--- config.mk ---
export PLATFORM = ihp-sg13g2
export DESIGN_NAME = prog_chain_loader
export DESIGN_NICKNAME = d
export VERILOG_FILES = /design/src/rtl/io_cfg_pkg.sv /design/src/rtl/prog_tick_div.sv /design/src/rtl/prog_chain_loader.sv
export SDC_FILE = /design/constraint.sdc
export NUM_CORES = 1
export LEC_CHECK = 0
export ABC_AREA = 1
export ABC_CLOCK_PERIOD_IN_PS = 1200
export BUFFER_PORTS_ARGS = -buffer_cell sg13g2_buf_2
export CELL_PAD_IN_SITES_DETAIL_PLACEMENT = 0
export CELL_PAD_IN_SITES_GLOBAL_PLACEMENT = 2
export CORE_ASPECT_RATIO = 1.25
export CORE_MARGIN = 20
export CORE_UTILIZATION = 38
export CTS_BUF_LIST = sg13g2_buf_8
export DETAILED_ROUTE_END_ITERATION = 7
export GPL_TIMING_DRIVEN = 0
export PLACE_DENSITY = 0.81
export SLEW_MARGIN = 20
export SYNTH_ARGS = -nofsm -noshare
export SYNTH_HDL_FRONTEND = slang
export SYNTH_SLANG_ARGS = --single-unit
--- constraint.sdc ---
create_clock -name clk -period 1.2 [get_ports clk]
set_input_delay 0.24 -clock clk [delete_from_list [all_inputs] [get_ports clk]]
set_output_delay 0.24 -clock clk [all_outputs]
set_load 0.005 [all_outputs]
--- src/rtl/io_cfg_pkg.sv ---
// Shared definitions for serial program-chain controllers.
// Contents:
//   ST_*         FSM state encodings (legacy-compatible 3-bit constants)
//   ceil_div     integer ceiling division
//   clog2_min1   ceil(log2(v)) clamped to at least 1, for counter widths
//   num_words    number of words needed to cover a chain
//   last_word_w  number of valid bits in the final word of a chain
package io_cfg_pkg;

  localparam logic [2:0] ST_IDLE     = 3'd0;
  localparam logic [2:0] ST_FETCH    = 3'd1;
  localparam logic [2:0] ST_SHIFT_LO = 3'd2;
  localparam logic [2:0] ST_SHIFT_HI = 3'd3;
  localparam logic [2:0] ST_DONE     = 3'd4;

  function automatic int ceil_div(input int a, input int b);
    return (a + b - 1) / b;
  endfunction

  function automatic int clog2_min1(input int v);
    int r;
    r = 0;
    for (int i = 0; i < 31; i++) begin
      if ((1 << i) < v) r = i + 1;
    end
    return (r < 1) ? 1 : r;
  endfunction

  function automatic int num_words(input int chain_len, input int word_w);
    return ceil_div(chain_len, word_w);
  endfunction

  function automatic int last_word_w(input int chain_len, input int word_w);
    return chain_len - (num_words(chain_len, word_w) - 1) * word_w;
  endfunction

endpackage

--- src/rtl/prog_tick_div.sv ---
// Half-period divider for the generated program clock.
// Ports:
//   i_clk        system clock
//   i_rst_n      asynchronous active-low reset
//   i_run        high while the controller is in a shift phase
//   o_phase_end  high on the last clk cycle of each CLK_DIV-cycle phase
// The counter is held at zero whenever i_run is low, so every bit begins
// with a full-length low phase after a FETCH.
module prog_tick_div #(
  parameter int CLK_DIV = 2
) (
  input  logic i_clk,
  input  logic i_rst_n,
  input  logic i_run,
  output logic o_phase_end
);
  import io_cfg_pkg::*;

  localparam int            CW       = clog2_min1(CLK_DIV);
  localparam logic [CW-1:0] CNT_LAST = CW'(CLK_DIV - 1);

  logic [CW-1:0] r_cnt;

  assign o_phase_end = i_run && (r_cnt == CNT_LAST);

  always_ff @(posedge i_clk or negedge i_rst_n) begin
    if (!i_rst_n) begin
      r_cnt <= '0;
    end else if (!i_run || o_phase_end) begin
      r_cnt <= '0;
    end else begin
      r_cnt <= r_cnt + CW'(1);
    end
  end

endmodule

--- src/rtl/prog_chain_loader.sv ---
// Configuration controller for the serial program chain of an io_bank.
// Accepts CHAIN_LEN config bits as WORD_W-bit words (LSB first) and shifts
// them out on prog_in/prog_clk/prog_en, capturing prog_out on each bit so
// the previous chain contents come back as readback words.
// Ports:
//   clk, rst_n           system clock, asynchronous active-low reset
//   start                begin a load (honoured only in IDLE)
//   cfg_data/valid/ready config word stream (ready high in FETCH)
//   rb_data/rb_valid     readback word + 1-cycle strobe, no backpressure
//   busy, done           activity flag, 1-cycle completion strobe
//   prog_in/clk/en       serial chain drive
//   prog_out             serial data returned from the chain end
// All outputs are registers loaded from the next-state decode.
module prog_chain_loader #(
  parameter int CHAIN_LEN = 10,
  parameter int WORD_W    = 8,
  parameter int CLK_DIV   = 2
) (
  input  logic              clk,
  input  logic              rst_n,
  input  logic              start,
  input  logic [WORD_W-1:0] cfg_data,
  input  logic              cfg_valid,
  output logic              cfg_ready,
  output logic [WORD_W-1:0] rb_data,
  output logic              rb_valid,
  output logic              busy,
  output logic              done,
  output logic              prog_in,
  output logic              prog_clk,
  output logic              prog_en,
  input  logic              prog_out
);
  import io_cfg_pkg::*;

  localparam int NUM_WORDS = num_words(CHAIN_LEN, WORD_W);
  localparam int LAST_W    = last_word_w(CHAIN_LEN, WORD_W);
  localparam int BW        = clog2_min1(WORD_W);
  localparam int WCW       = clog2_min1(NUM_WORDS);

  localparam logic [BW-1:0]  BIT_LAST_FULL = BW'(WORD_W - 1);
  localparam logic [BW-1:0]  BIT_LAST_TAIL = BW'(LAST_W - 1);
  localparam logic [WCW-1:0] WORD_LAST     = WCW'(NUM_WORDS - 1);

  logic [2:0]        r_state;
  logic [2:0]        w_state_nxt;
  logic [BW-1:0]     r_bit_cnt;
  logic [WCW-1:0]    r_word_cnt;
  logic [WORD_W-1:0] r_tx;
  logic [WORD_W-1:0] r_rb_cap;
  logic [WORD_W-1:0] r_rb_data;
  logic              r_cfg_ready, r_rb_valid, r_busy, r_done;
  logic              r_prog_in, r_prog_clk, r_prog_en;

  logic              w_run, w_phase_end, w_last_word, w_word_end, w_take;
  logic              w_lo_end, w_hi_end;
  logic [BW-1:0]     w_bit_nxt;

  assign w_run       = (r_state == ST_SHIFT_LO) || (r_state == ST_SHIFT_HI);
  assign w_last_word = (r_word_cnt == WORD_LAST);
  // The final word may be shorter than WORD_W; its unused bits are never shifted.
  assign w_word_end  = (r_bit_cnt == (w_last_word ? BIT_LAST_TAIL : BIT_LAST_FULL));
  assign w_take      = r_cfg_ready && cfg_valid;
  assign w_lo_end    = (r_state == ST_SHIFT_LO) && w_phase_end;
  assign w_hi_end    = (r_state == ST_SHIFT_HI) && w_phase_end;
  assign w_bit_nxt   = r_bit_cnt + BW'(1);

  prog_tick_div #(.CLK_DIV(CLK_DIV)) u_tick (
    .i_clk       (clk),
    .i_rst_n     (rst_n),
    .i_run       (w_run),
    .o_phase_end (w_phase_end)
  );

  always_comb begin
    w_state_nxt = r_state;
    case (r_state)
      ST_IDLE:     if (start) w_state_nxt = ST_FETCH;
      ST_FETCH:    if (w_take) w_state_nxt = ST_SHIFT_LO;
      ST_SHIFT_LO: if (w_phase_end) w_state_nxt = ST_SHIFT_HI;
      ST_SHIFT_HI: begin
        if (w_phase_end) begin
          if (!w_word_end)       w_state_nxt = ST_SHIFT_LO;
          else if (!w_last_word) w_state_nxt = ST_FETCH;
          else                   w_state_nxt = ST_DONE;
        end
      end
      ST_DONE:     w_state_nxt = ST_IDLE;
      default:     w_state_nxt = ST_IDLE;
    endcase
  end

  // Control and output registers
  always_ff @(posedge clk or negedge rst_n) begin
    if (!rst_n) begin
      r_state     <= ST_IDLE;
      r_bit_cnt   <= '0;
      r_word_cnt  <= '0;
      r_rb_data   <= '0;
      r_cfg_ready <= 1'b0;
      r_rb_valid  <= 1'b0;
      r_busy      <= 1'b0;
      r_done      <= 1'b0;
      r_prog_in   <= 1'b0;
      r_prog_clk  <= 1'b0;
      r_prog_en   <= 1'b0;
    end else begin
      r_state     <= w_state_nxt;
      r_cfg_ready <= (w_state_nxt == ST_FETCH);
      r_prog_clk  <= (w_state_nxt == ST_SHIFT_HI);
      r_prog_en   <= (w_state_nxt == ST_FETCH) || (w_state_nxt == ST_SHIFT_LO) ||
                     (w_state_nxt == ST_SHIFT_HI);
      r_busy      <= (w_state_nxt != ST_IDLE);
      r_done      <= (w_state_nxt == ST_DONE);
      r_rb_valid  <= 1'b0;

      if (w_take) begin
        r_bit_cnt <= '0;
        r_prog_in <= cfg_data[0];
      end

      if (w_hi_end) begin
        if (w_word_end) begin
          r_rb_data  <= r_rb_cap;
          r_rb_valid <= 1'b1;
          r_word_cnt <= w_last_word ? '0 : r_word_cnt + WCW'(1);
          if (w_last_word) r_prog_in <= 1'b0;
        end else begin
          r_bit_cnt <= w_bit_nxt;
          r_prog_in <= r_tx[w_bit_nxt];
        end
      end
    end
  end

  // Word data registers: cleared per word by the handshake, not by reset
  always_ff @(posedge clk) begin
    if (w_take) begin
      r_tx     <= cfg_data;
      r_rb_cap <= '0;
    end else if (w_lo_end) begin
      // Sample just before the rising prog_clk edge, while the chain end is stable.
      r_rb_cap[r_bit_cnt] <= prog_out;
    end
  end

  assign cfg_ready = r_cfg_ready;
  assign rb_data   = r_rb_data;
  assign rb_valid  = r_rb_valid;
  assign busy      = r_busy;
  assign done      = r_done;
  assign prog_in   = r_prog_in;
  assign prog_clk  = r_prog_clk;
  assign prog_en   = r_prog_en;

endmodule
==> results of run 1 <==
[cells in the mapped netlist, types with 2 or more instances]
| cell | number | area, um^2 |
|---|---|---|
| nand2_1 | 39 | 283 |
| dfrbpq_1 | 38 | 1860 |
| inv_1 | 23 | 125 |
| nor2_1 | 23 | 167 |
| nand3_1 | 16 | 145 |
| o21ai_1 | 16 | 145 |
| a21oi_1 | 11 | 99.8 |
| mux2_1 | 7 | 127 |
| nor2_2 | 5 | 54.4 |
| buf_8 | 2 | 47.2 |
| nand2_2 | 2 | 21.8 |
[layout make-up]
cell class | count | area share, %
Sequential cell | 38 | 48.5
Multi-Input combinational cell | 125 | 29.2
Timing Repair Buffer | 36 | 8.44
Clock buffer | 9 | 5.52
Inverter | 24 | 3.58
Tie cell | 16 | 3.02
Buffer | 3 | 1.42
Clock inverter | 2 | 0.283
[flip-flops by register name (all words and copies together) (netlist names), 2 cells and up]
signal	flops
r_bit_cnt	3
r_rb_cap	8
r_state	2
r_tx	8
rb_data	8
[cell families after synthesis]
logic type,after synthesis
AND/OR/NAND/NOR,88
flip-flops,38
AO/OA/AOI/OAI,28
buffers and inverters,27
multiplexers,7
XOR/XNOR,2
other,1
[final timing paths]
check	to	slack, ns	cells after the start
min in group asynchronous	rb_data[6]	0.38	2
max in group asynchronous	prog_in	0.48	3
worst min-delay path	r_tx[7]	0.26	2
worst max register to register	rb_data[0]	0.1	8
worst max-delay path	rb_data[0]	0.1	8
worst min register to register	rb_data[4]	0.29	2
[cell usage in the layout, fill, tap and decap left out, drive strengths merged]
master	netlist	final
inv	24	26
nand2	41	41
a21oi	12	12
mux2	7	7
buf	3	48
o21ai	16	16
nand3	16	16
tiehi	1	16
nor2	28	28
dfrbpq	38	38
nor3	1	1
nor2b	1	1
xor2	1	1
nand2b	1	1
xnor2	1	1
[power groups by stage]
stage / logic (mW) / clock network [mW] / registers [mW]
final: 1.10 / 0.895 / 2.69
after global routing: 1.23 / 0.958 / 2.73
after CTS: 1.11 / 0.911 / 2.68
after detailed placement: 1.08 / 0 / 2.69
after global placement: 1.07 / 0 / 2.68
after floorplan: 0.721 / 0 / 2.64
[timing repair]
item | 4_1_cts | 5_1_grt
endpoints found under the setup margin | 11 | 14
pin swaps | 1 | 1
gates resized for setup | 5 | 5
hold buffers | 0 | 0
endpoints found under the hold margin | 0 | 0
gates cloned | 0 | 0
setup buffers | 2 | 0
[stage by stage]
step	hold WS, ns	power (mW)	setup WS (ns)	instance area [um^2]	cells
6_report	0.259	4.68	0.0999	3850	253
5_1_grt	0.245	4.92	0.0162	3850	253
4_1_cts	0.253	4.70	0.0124	3830	253
3_5_place_dp	0.278	3.77	-0.197	3580	240
3_3_place_gp	0.274	3.75	0.00544	3530	233
2_1_floorplan	0.266	3.36	0.231	3280	206
[routing by layer]
layer	up-vias	GRT usage, %	routed length, um
Metal5	-	0	0
Metal1	753	-	-
Metal2	586	12.3	3250
Metal4	0	0	42
Metal3	10	7.36	2340
==> results by group, run 1 <==
Power and ir drop
  • P_leak: ~280 nW
  • Peak supply drop: around 17 mV
  • Internal Pwr Total: ~3.5 mW
  • Switching Share: roughly a quarter
  • Comb power frac: a little under a quarter
  • Flop pwr share: a little under three fifths
  • NetSw: 1.18 mW
  • Pwr Density: 1220 mW/mm^2
  • Clock share of power: around a fifth

Floorplan
  • Top-level I/O count: 28
  • Tap cells: 0
  • Die Wd: roughly 120 um
  • Die Y: 142 um
  • Core Box Area: between 0.007 and 0.008 mm^2
  • Die ar.: 0.0173 mm^2
  • Initial Util: between 30% and 40%
  • Row Count: 26

STA
  • Least-Margin Pin Slew: about 0.31 ns
  • Setup tns final: 0 ns
  • Max-fanout violation count: 0
  • Max Clk Rate: roughly 910 MHz
  • Period Utilization, post-route: between 90% and 100%
  • Worst slew margin: between 80% and 90%
  • Final setup fails: 0
  • Final min period: between 1 and 1.5 ns
  • Unrepaired setup endpoints after global routing: no
  • Final slew viol count: 0
  • Final Hold Vio Count: 0
  • Skew final: roughly 0.0043 ns

Synthesis
  • Compound-Gate Fraction of Synth Area: around 8.2%
  • Multiplexer share of the synthesized area: around 4%
  • Ys flop type: dfrbpq_1
  • Sequential cell area fraction in the yosys report: ~60%
  • Count of different cell masters after synthesis: 20
  • Simple-gate share of the synthesized area: between 20 and 25%
  • Netlist Area Pre-Place: between 0.003 and 0.004 mm^2
  • Post-synthesis register bit count: 38
  • Synth Warn #: 1
  • Xor and xnor area share after synthesis: less than 1%
  • Syn_area_per_cell: around 17 um^2
  • Largest family of logic cells by synthesized area: simple AND/OR/NAND/NOR gates
  • Synth Instances: around 190

Critical path
  • Data arrival, critical path: between 1 and 1.5 ns
  • Worst EP required: around 1.3 ns
  • Worst Path Max Fanout: 8
  • Critical path buffer and inverter count: 3
  • Most used cell, CP: nand2_2
  • CP startpoint kind: flop
  • WS Path Type: flop to flop
  • CP max-delay cell: dfrbpq_2
  • Reg2reg start: r_bit_cnt[0]
  • Critical Path End Type: flop
  • Crit-path leading delay family: buffers and inverters
  • Critical Path Start: r_bit_cnt[0]
  • Worst path cell trace: nand2_2 -> inv_1 -> nand2_2 -> a21oi_2 -> buf_8 -> buf_4 -> nand2_1 -> o21ai_1
  • CP max stage delay: approximately 0.24 ns

Clock tree
  • Clock sinks: 38
  • Worst-skew pair later-pin latency: 0.17 ns
  • CTS tree: built
  • CTS max path bufs: 2
  • CTS clk-pin slew, worst paths: roughly 0.030 ns
  • Depth of the CTS H-tree: 3
  • CTS root buf: buf_8
  • CTS Buf Count: 9

GRT
  • First-pass GRT wire length: 8590 um
  • Pin count of the biggest net entering global routing: 9
  • Vias in the first global route: approximately 1400
  • Antenna violations before repair: 0
  • GRT Overall Usage: 4.78%
  • Grt total ovfl: 0

Drt
  • # DRC: 0
  • Detailed Route WL: ~5600 um
  • Iter 0 DRT Violations: 58
  • Post-DR vias/cell: between 5 and 6
  • Detailed-route wire length per cell: approximately 22 um
  • Detailed-route via count: 1349
  • TritonRoute pass-1 iters: 4
  • Post-route ant nets: 0

Final layout
  • Flip-flop and latch area: 0.00187 mm^2
  • Area of the multi-input gates: ~0.0011 mm^2
  • Share of layout cells above drive strength 1: a little over a fifth
  • ANT cells: 0
  • Final core utilization: 48.2%
  • Layout fillers: approximately 490
  • Area Growth Syn to Fin: 21.2%
  • NumNets Final: ~270

Placement
  • Port bufs: 27
  • RePlAce Congestion: slightly below 0.5
  • HPWL Detailed: about 4200 um

Worst hold path
  • Hold WC Path Type: input pin to flop
  • Worst Hold Launch: cfg_data[7]

Flow run
  • Max-cap viol count: 0

Status
  • Outcome: finished, final reports clean
No activity file was read; power rests on OpenSTA's default activity.
==> run 2, diff against run 1 <==
--- a/config.mk
+++ b/config.mk
@@ -17,6 +17,7 @@
 export DETAILED_ROUTE_END_ITERATION = 7
 export GPL_TIMING_DRIVEN = 0
 export PLACE_DENSITY = 0.81
+export REMOVE_ABC_BUFFERS = 1
 export SLEW_MARGIN = 20
 export SYNTH_ARGS = -nofsm -noshare
 export SYNTH_HDL_FRONTEND = slang
==> run 2 against run 1 <==
Against the previous run:
- non-clock buffer count is 1 lower
- setup slack worse by 0.0079 ns
- clock power is 2% lower
- highest routed layer unchanged
- critical path type unchanged
- register-to-register slack hardly changed
- flip-flop and latch count stayed put
- critical path depth is 2 lower
- largest cell class unchanged
==> results by group, run 2 (synthesis results as in run 1) <==
Status
  • Outcome: finished, final reports clean

STA
  • Final min period: approximately 1.1 ns
  • Final Hold Vio Count: 0
  • Period Utilization, post-route: 92.3%
  • Worst hold margin: ~0.25 ns
  • Least-Margin Pin Slew: around 0.34 ns
  • Final setup fails: 0
  • Final slew viol count: 0
  • Max Clk Rate: roughly 900 MHz
  • Max-fanout violation count: 0
  • Worst slew margin: between 80 and 90%
  • Skew final: 0.00193 ns

GRT
  • Metal4 Use GR: 0%
  • Most Crowded Layer GR: Metal2
  • Pin count of the biggest net entering global routing: 9
  • First-pass GRT wire length: around 8400 um
  • GRT Metal2 Usage: 11.9%
  • Antenna violations before repair: 0
  • GRT Overall Usage: around 4.7%
  • Vias in the first global route: approximately 1400
  • Metal3 Usage GRT: approximately 7.4%
  • Grt total ovfl: 0

Critical path
  • Data arrival, critical path: 1.15 ns
  • R2r endpoint: busy
  • CP Capture Point: busy
  • CP max stage delay: about 0.2 ns
  • WP depth: 6
  • Worst EP required: 1.24 ns
  • Crit-path leading delay family: simple AND/OR/NAND/NOR gates
  • CP startpoint kind: flop
  • FF-to-FF path depth: 6
  • CP max-delay cell: buf_1
  • Reg2reg start: cfg_ready
  • Worst Path Max Fanout: 8
  • Register-to-Register Setup Slack: about 0.092 ns
  • Worst path cell trace: nand2_2 -> buf_1 -> nor2_1 -> o21ai_1 -> nor2_1 -> nand3_1
  • Critical Path Start: cfg_ready
  • Critical path buffer and inverter count: 1
  • WS Path Type: flop to flop
  • Critical Path End Type: flop
  • Most used cell, CP: nor2_1

Clock tree
  • CTS Buf Count: 9
  • CTS root buf: buf_8
  • CTS max path bufs: 2
  • Clock sinks: 38
  • Worst-skew pair later-pin latency: about 0.17 ns
  • Depth of the CTS H-tree: 3
  • CTS clk-pin slew, worst paths: approximately 0.030 ns
  • CTS tree: built

Drt
  • # DRC: 0
  • Detailed-route via count: ~1300
  • Post-DR vias/cell: around 5.2
  • Post-route ant nets: 0
  • TritonRoute pass-1 iters: 4
  • Detailed-route wire length per cell: 20.8 um
  • Detailed Route WL: between 5000 and 6000 um
  • Iter 0 DRT Violations: 55

Placement
  • RePlAce Congestion: 0.487
  • DP Area: about 0.0035 mm^2
  • HPWL Detailed: between 3000 and 4000 um
  • Port bufs: 27

Floorplan
  • Row Count: 26
  • Top-level I/O count: 28
  • Die ar.: ~0.017 mm^2
  • Tap cells: 0
  • Core Box Area: approximately 0.008 mm^2
  • Die Y: between 100 and 150 um
  • Die Wd: 122 um
  • Initial Util: approximately 40%

Final layout
  • Area Growth Syn to Fin: 20.1%
  • NumNets Final: 265
  • Commonest non-fill, non-tap cells in the layout: nand2_1, dfrbpq_1, buf_2
  • Commonest non-fill, non-tap cell in the layout: nand2_1
  • Share of layout cells above drive strength 1: 21.0%
  • ANT cells: 0
  • Design area: around 0.0038 mm^2
  • Layout fillers: between 500 and 600

Power and ir drop
  • Pwr Total: 4.63 mW
  • Peak supply drop: approximately 6.1 mV
  • Pwr Density: roughly 1200 mW/mm^2
  • P_leak: roughly 270 nW

Flow run
  • Max-cap viol count: 0

Worst hold path
  • Hold WC Path Type: input pin to asynchronous set/reset pin
run 2: where the power goes:
part | switching [mW] | internal, mW
Clock | 0.325 | 0.554
Combinational | 0.598 | 0.481
Sequential | 0.212 | 2.46
Total | 1.14 | 3.50
run 2: per-layer routing:
metal | wire length (um) | up-vias | part of all wire, %
Metal4 | 56 | 0 | 1.1
Metal2 | 2930 | 539 | 56
Metal3 | 2270 | 16 | 43
Metal1 | - | 749 | -
Metal5 | 0 | - | 0
run 2: timing repair:
action,in CTS,in global routing
hold buffers,0,0
hold endpoints to repair,0,0
setup endpoints to repair,12,4
gates resized for setup,5,5
setup buffers,2,1
pin swaps,1,0
run 2: cell type report:
type                            count  area [um^2]  area share (%)
Clock buffer                        9          212            5.57
Clock inverter                      2         10.9           0.286
Inverter                           24          136            3.57
Multi-Input combinational cell    125         1120            29.5
Sequential cell                    38         1870            49.0
Tie cell                           16          116            3.05
Timing Repair Buffer               38          345            9.05
run 2: worst min path at each step:
stage | startpoint | to | slack (ns) | cells after the start
floorplan | r_rb_cap[3] | r_rb_cap[3] | 0.27 | 2
global placement | r_rb_cap[1] | r_rb_cap[1] | 0.28 | 2
detailed placement | r_rb_cap[6] | r_rb_cap[6] | 0.28 | 2
CTS | rst_n | rb_valid | 0.24 | 1
global route | rst_n | rb_valid | 0.24 | 1
finish | rst_n | rb_valid | 0.25 | 1
run 2: through the flow:
step | worst slack [ns] | instances | TNS, ns | utilization (%)
floorplan | 0.101 | 203 | 0 | -
global placement | -0.166 | 230 | -1.97 | 43.6
detailed placement | -0.222 | 238 | -1.07 | 44.3
CTS | 0.00760 | 251 | 0 | 47.4
global route | -0.00375 | 252 | -0.00375 | 47.8
finish | 0.0920 | 252 | 0 | 47.8
==> run 3, diff against run 2 <==
--- a/config.mk
+++ b/config.mk
@@ -10,8 +10,7 @@
 export BUFFER_PORTS_ARGS = -buffer_cell sg13g2_buf_2
 export CELL_PAD_IN_SITES_DETAIL_PLACEMENT = 0
 export CELL_PAD_IN_SITES_GLOBAL_PLACEMENT = 2
-export CORE_ASPECT_RATIO = 1.25
-export CORE_MARGIN = 20
+export CORE_ASPECT_RATIO = 0.6
 export CORE_UTILIZATION = 38
 export CTS_BUF_LIST = sg13g2_buf_8
 export DETAILED_ROUTE_END_ITERATION = 7
==> run 3 against run 2 <==
Against the previous run:
- die area down 6.5%
- flip-flop and latch count is the same
- sequential power barely moved
- register-to-register slack gained 0.03 ns
- count of clock-buffer cells in the layout stayed put
- combinational power rose by 5%
- first-iteration DRC count did not move
- clock power is 1% higher
- non-clock buffer count grew 8
- sequential share of layout area is 0.89 points lower
- setup slack improved by 0.029 ns
- clock skew rose by 0.0011 ns
- highest routed layer unchanged
==> results by group, run 3 (synthesis results as in run 1) <==
Power and ir drop
  • Flop pwr share: a little under three fifths
  • NetSw: approximately 1.2 mW
  • P_leak: approximately 270 nW
  • Clock share of power: around a fifth
  • Switching Share: between 20% and 30%
  • Comb power frac: between 20% and 30%
  • Internal Pwr Total: 3.54 mW
  • Peak supply drop: roughly 17 mV
  • Pwr Density: around 1200 mW/mm^2

Clock tree
  • CTS max path bufs: 2
  • Depth of the CTS H-tree: 3
  • Clock sinks: 38
  • CTS Buf Count: 9
  • Worst-skew pair later-pin latency: ~0.17 ns
  • CTS clk-pin slew, worst paths: ~0.030 ns
  • CTS root buf: buf_8
  • CTS tree: built
  • CTS Hold Bufs: 0

STA
  • Period Utilization, post-route: approximately 90%
  • Skew final: 0.00302 ns
  • Final Hold Vio Count: 0
  • Final slew viol count: 0
  • Least-Margin Pin Slew: ~0.29 ns
  • Worst slew margin: 88.6%
  • Max-fanout violation count: 0
  • Final min period: 1.08 ns
  • Final setup fails: 0
  • Max Clk Rate: between 900 and 1000 MHz
  • Final WS setup: roughly 0.12 ns
  • Unrepaired setup endpoints after global routing: no
  • Worst hold margin: 0.251 ns

Critical path
  • Critical Path End Type: flop
  • Worst path cell trace: nand2_2 -> inv_2 -> nand2_2 -> a21oi_2 -> buf_8 -> buf_4 -> buf_4 -> nand2_1 -> o21ai_1
  • CP max stage delay: around 0.22 ns
  • Data arrival, critical path: 1.12 ns
  • WS Path Type: flop to flop
  • CP max-delay cell: dfrbpq_2
  • CP startpoint kind: flop
  • Worst EP required: ~1.2 ns
  • Worst Path Max Fanout: 8
  • Register-to-Register Setup Slack: 0.12 ns

Final layout
  • Commonest non-fill, non-tap cells in the layout: nand2_1, dfrbpq_1, buf_2
  • Area Growth Syn to Fin: 22.5%
  • NumNets Final: between 200 and 300
  • Area of the multi-input gates: about 0.0011 mm^2
  • Final core utilization: 48.6%
  • Flip-flop and latch area: roughly 0.0019 mm^2
  • Share of layout cells above drive strength 1: roughly 22%
  • Final non-filler cell total: 260
  • Commonest non-fill, non-tap cell in the layout: nand2_1
  • Layout fillers: roughly 520
  • ANT cells: 0
  • Design area: slightly below 0.004 mm^2

GRT
  • Vias in the first global route: about 1400
  • Grt total ovfl: 0
  • First-pass GRT wire length: 8510 um
  • Antenna violations before repair: 0
  • Pin count of the biggest net entering global routing: 9
  • GRT Overall Usage: 4.90%

Drt
  • Metal4 Routed Length: approximately 85 um
  • Routed length on Metal2: between 2000 and 2500 um
  • Iter 0 DRT Violations: between 50 and 60
  • Detailed Route WL: 5240 um
  • Metal3 wire len: between 2000 and 3000 um
  • Detailed-route wire length per cell: between 20 and 25 um
  • Post-route ant nets: 0
  • Detailed-route via count: 1341
  • # DRC: 0
  • Post-DR vias/cell: approximately 5.2
  • TritonRoute pass-1 iters: 4

Floorplan
  • Die Wd: between 150 and 200 um
  • Die ar.: 0.0162 mm^2
  • Core Box Area: 0.00800 mm^2
  • Row Count: 18
  • Initial Util: 39.7%
  • Top-level I/O count: 28
  • Tap cells: 0
  • Die Y: around 110 um

Status
  • Outcome: finished, final reports clean

Flow run
  • Max-cap viol count: 0

Placement
  • HPWL Detailed: roughly 3800 um
  • Port bufs: 27
  • Place WS: -0.384 ns
  • Placed Cells: ~240
  • DP Area: 0.00354 mm^2
  • RePlAce Congestion: around 0.47

Worst hold path
  • Hold WC Path Type: input pin to flop
## run 3: path summary, 6_finish.rpt
path | from | endpoint | cells after the start
max | r_bit_cnt[1] | rb_data[2] | 9
min | cfg_data[0] | r_tx[0] | 3
max reg2reg | r_bit_cnt[1] | rb_data[2] | 9
min reg2reg | r_rb_cap[3] | r_rb_cap[3] | 2
max in group asynchronous | rst_n | rb_data[6] | 3
min in group asynchronous | rst_n | u_tick.r_cnt | 2
## run 3: final cells by class
| cell class | instances | share of cell area (%) |
|---|---|---|
| clock inverter | 2 | 0.280 |
| sequential | 38 | 48.1 |
| tie | 16 | 2.99 |
| multi-input combinational | 125 | 28.9 |
| inverter | 24 | 3.64 |
| clock buffer | 9 | 5.46 |
| timing repair buffer | 46 | 10.6 |
## run 3: per-stage QoR
stage,TNS (ns),total power [mW]
after floorplan,0,3.35
after global placement,-2.02,3.74
after detailed placement,-2.26,3.75
after CTS,0,4.69
after global routing,0,5.01
final,0,4.70
## run 3: layer usage
| metal | part of all wire, % | vias up | track usage (%) |
|---|---|---|---|
| Metal2 | 47 | 560 | 10.9 |
| Metal1 | - | 764 | - |
| Metal3 | 51 | 17 | 8.90 |
| Metal4 | 1.6 | 0 | 0 |
| Metal5 | 0 | - | 0 |
## run 3: what timing repair did
action	in CTS	in global routing
pin swaps	1	1
hold endpoints to repair	0	0
cloned	0	0
endpoints found under the setup margin	10	6
resized for setup	10	7
setup buffers	2	8
## run 3: power groups by stage
stage          registers (mW)  logic, mW  clock network [mW]
2_1_floorplan            2.64      0.708                   0
3_3_place_gp             2.68       1.06                   0
3_5_place_dp             2.69       1.06                   0
4_1_cts                  2.69       1.09               0.913
5_1_grt                  2.73       1.31               0.968
6_report                 2.68       1.13               0.892
## run 3: critical path, delay by kind of cell (launching register included)
family          cells  cell delay (ns)
compound gates      2             0.13
simple gates        3             0.22
buf+inv             4             0.37
flops               1             0.22
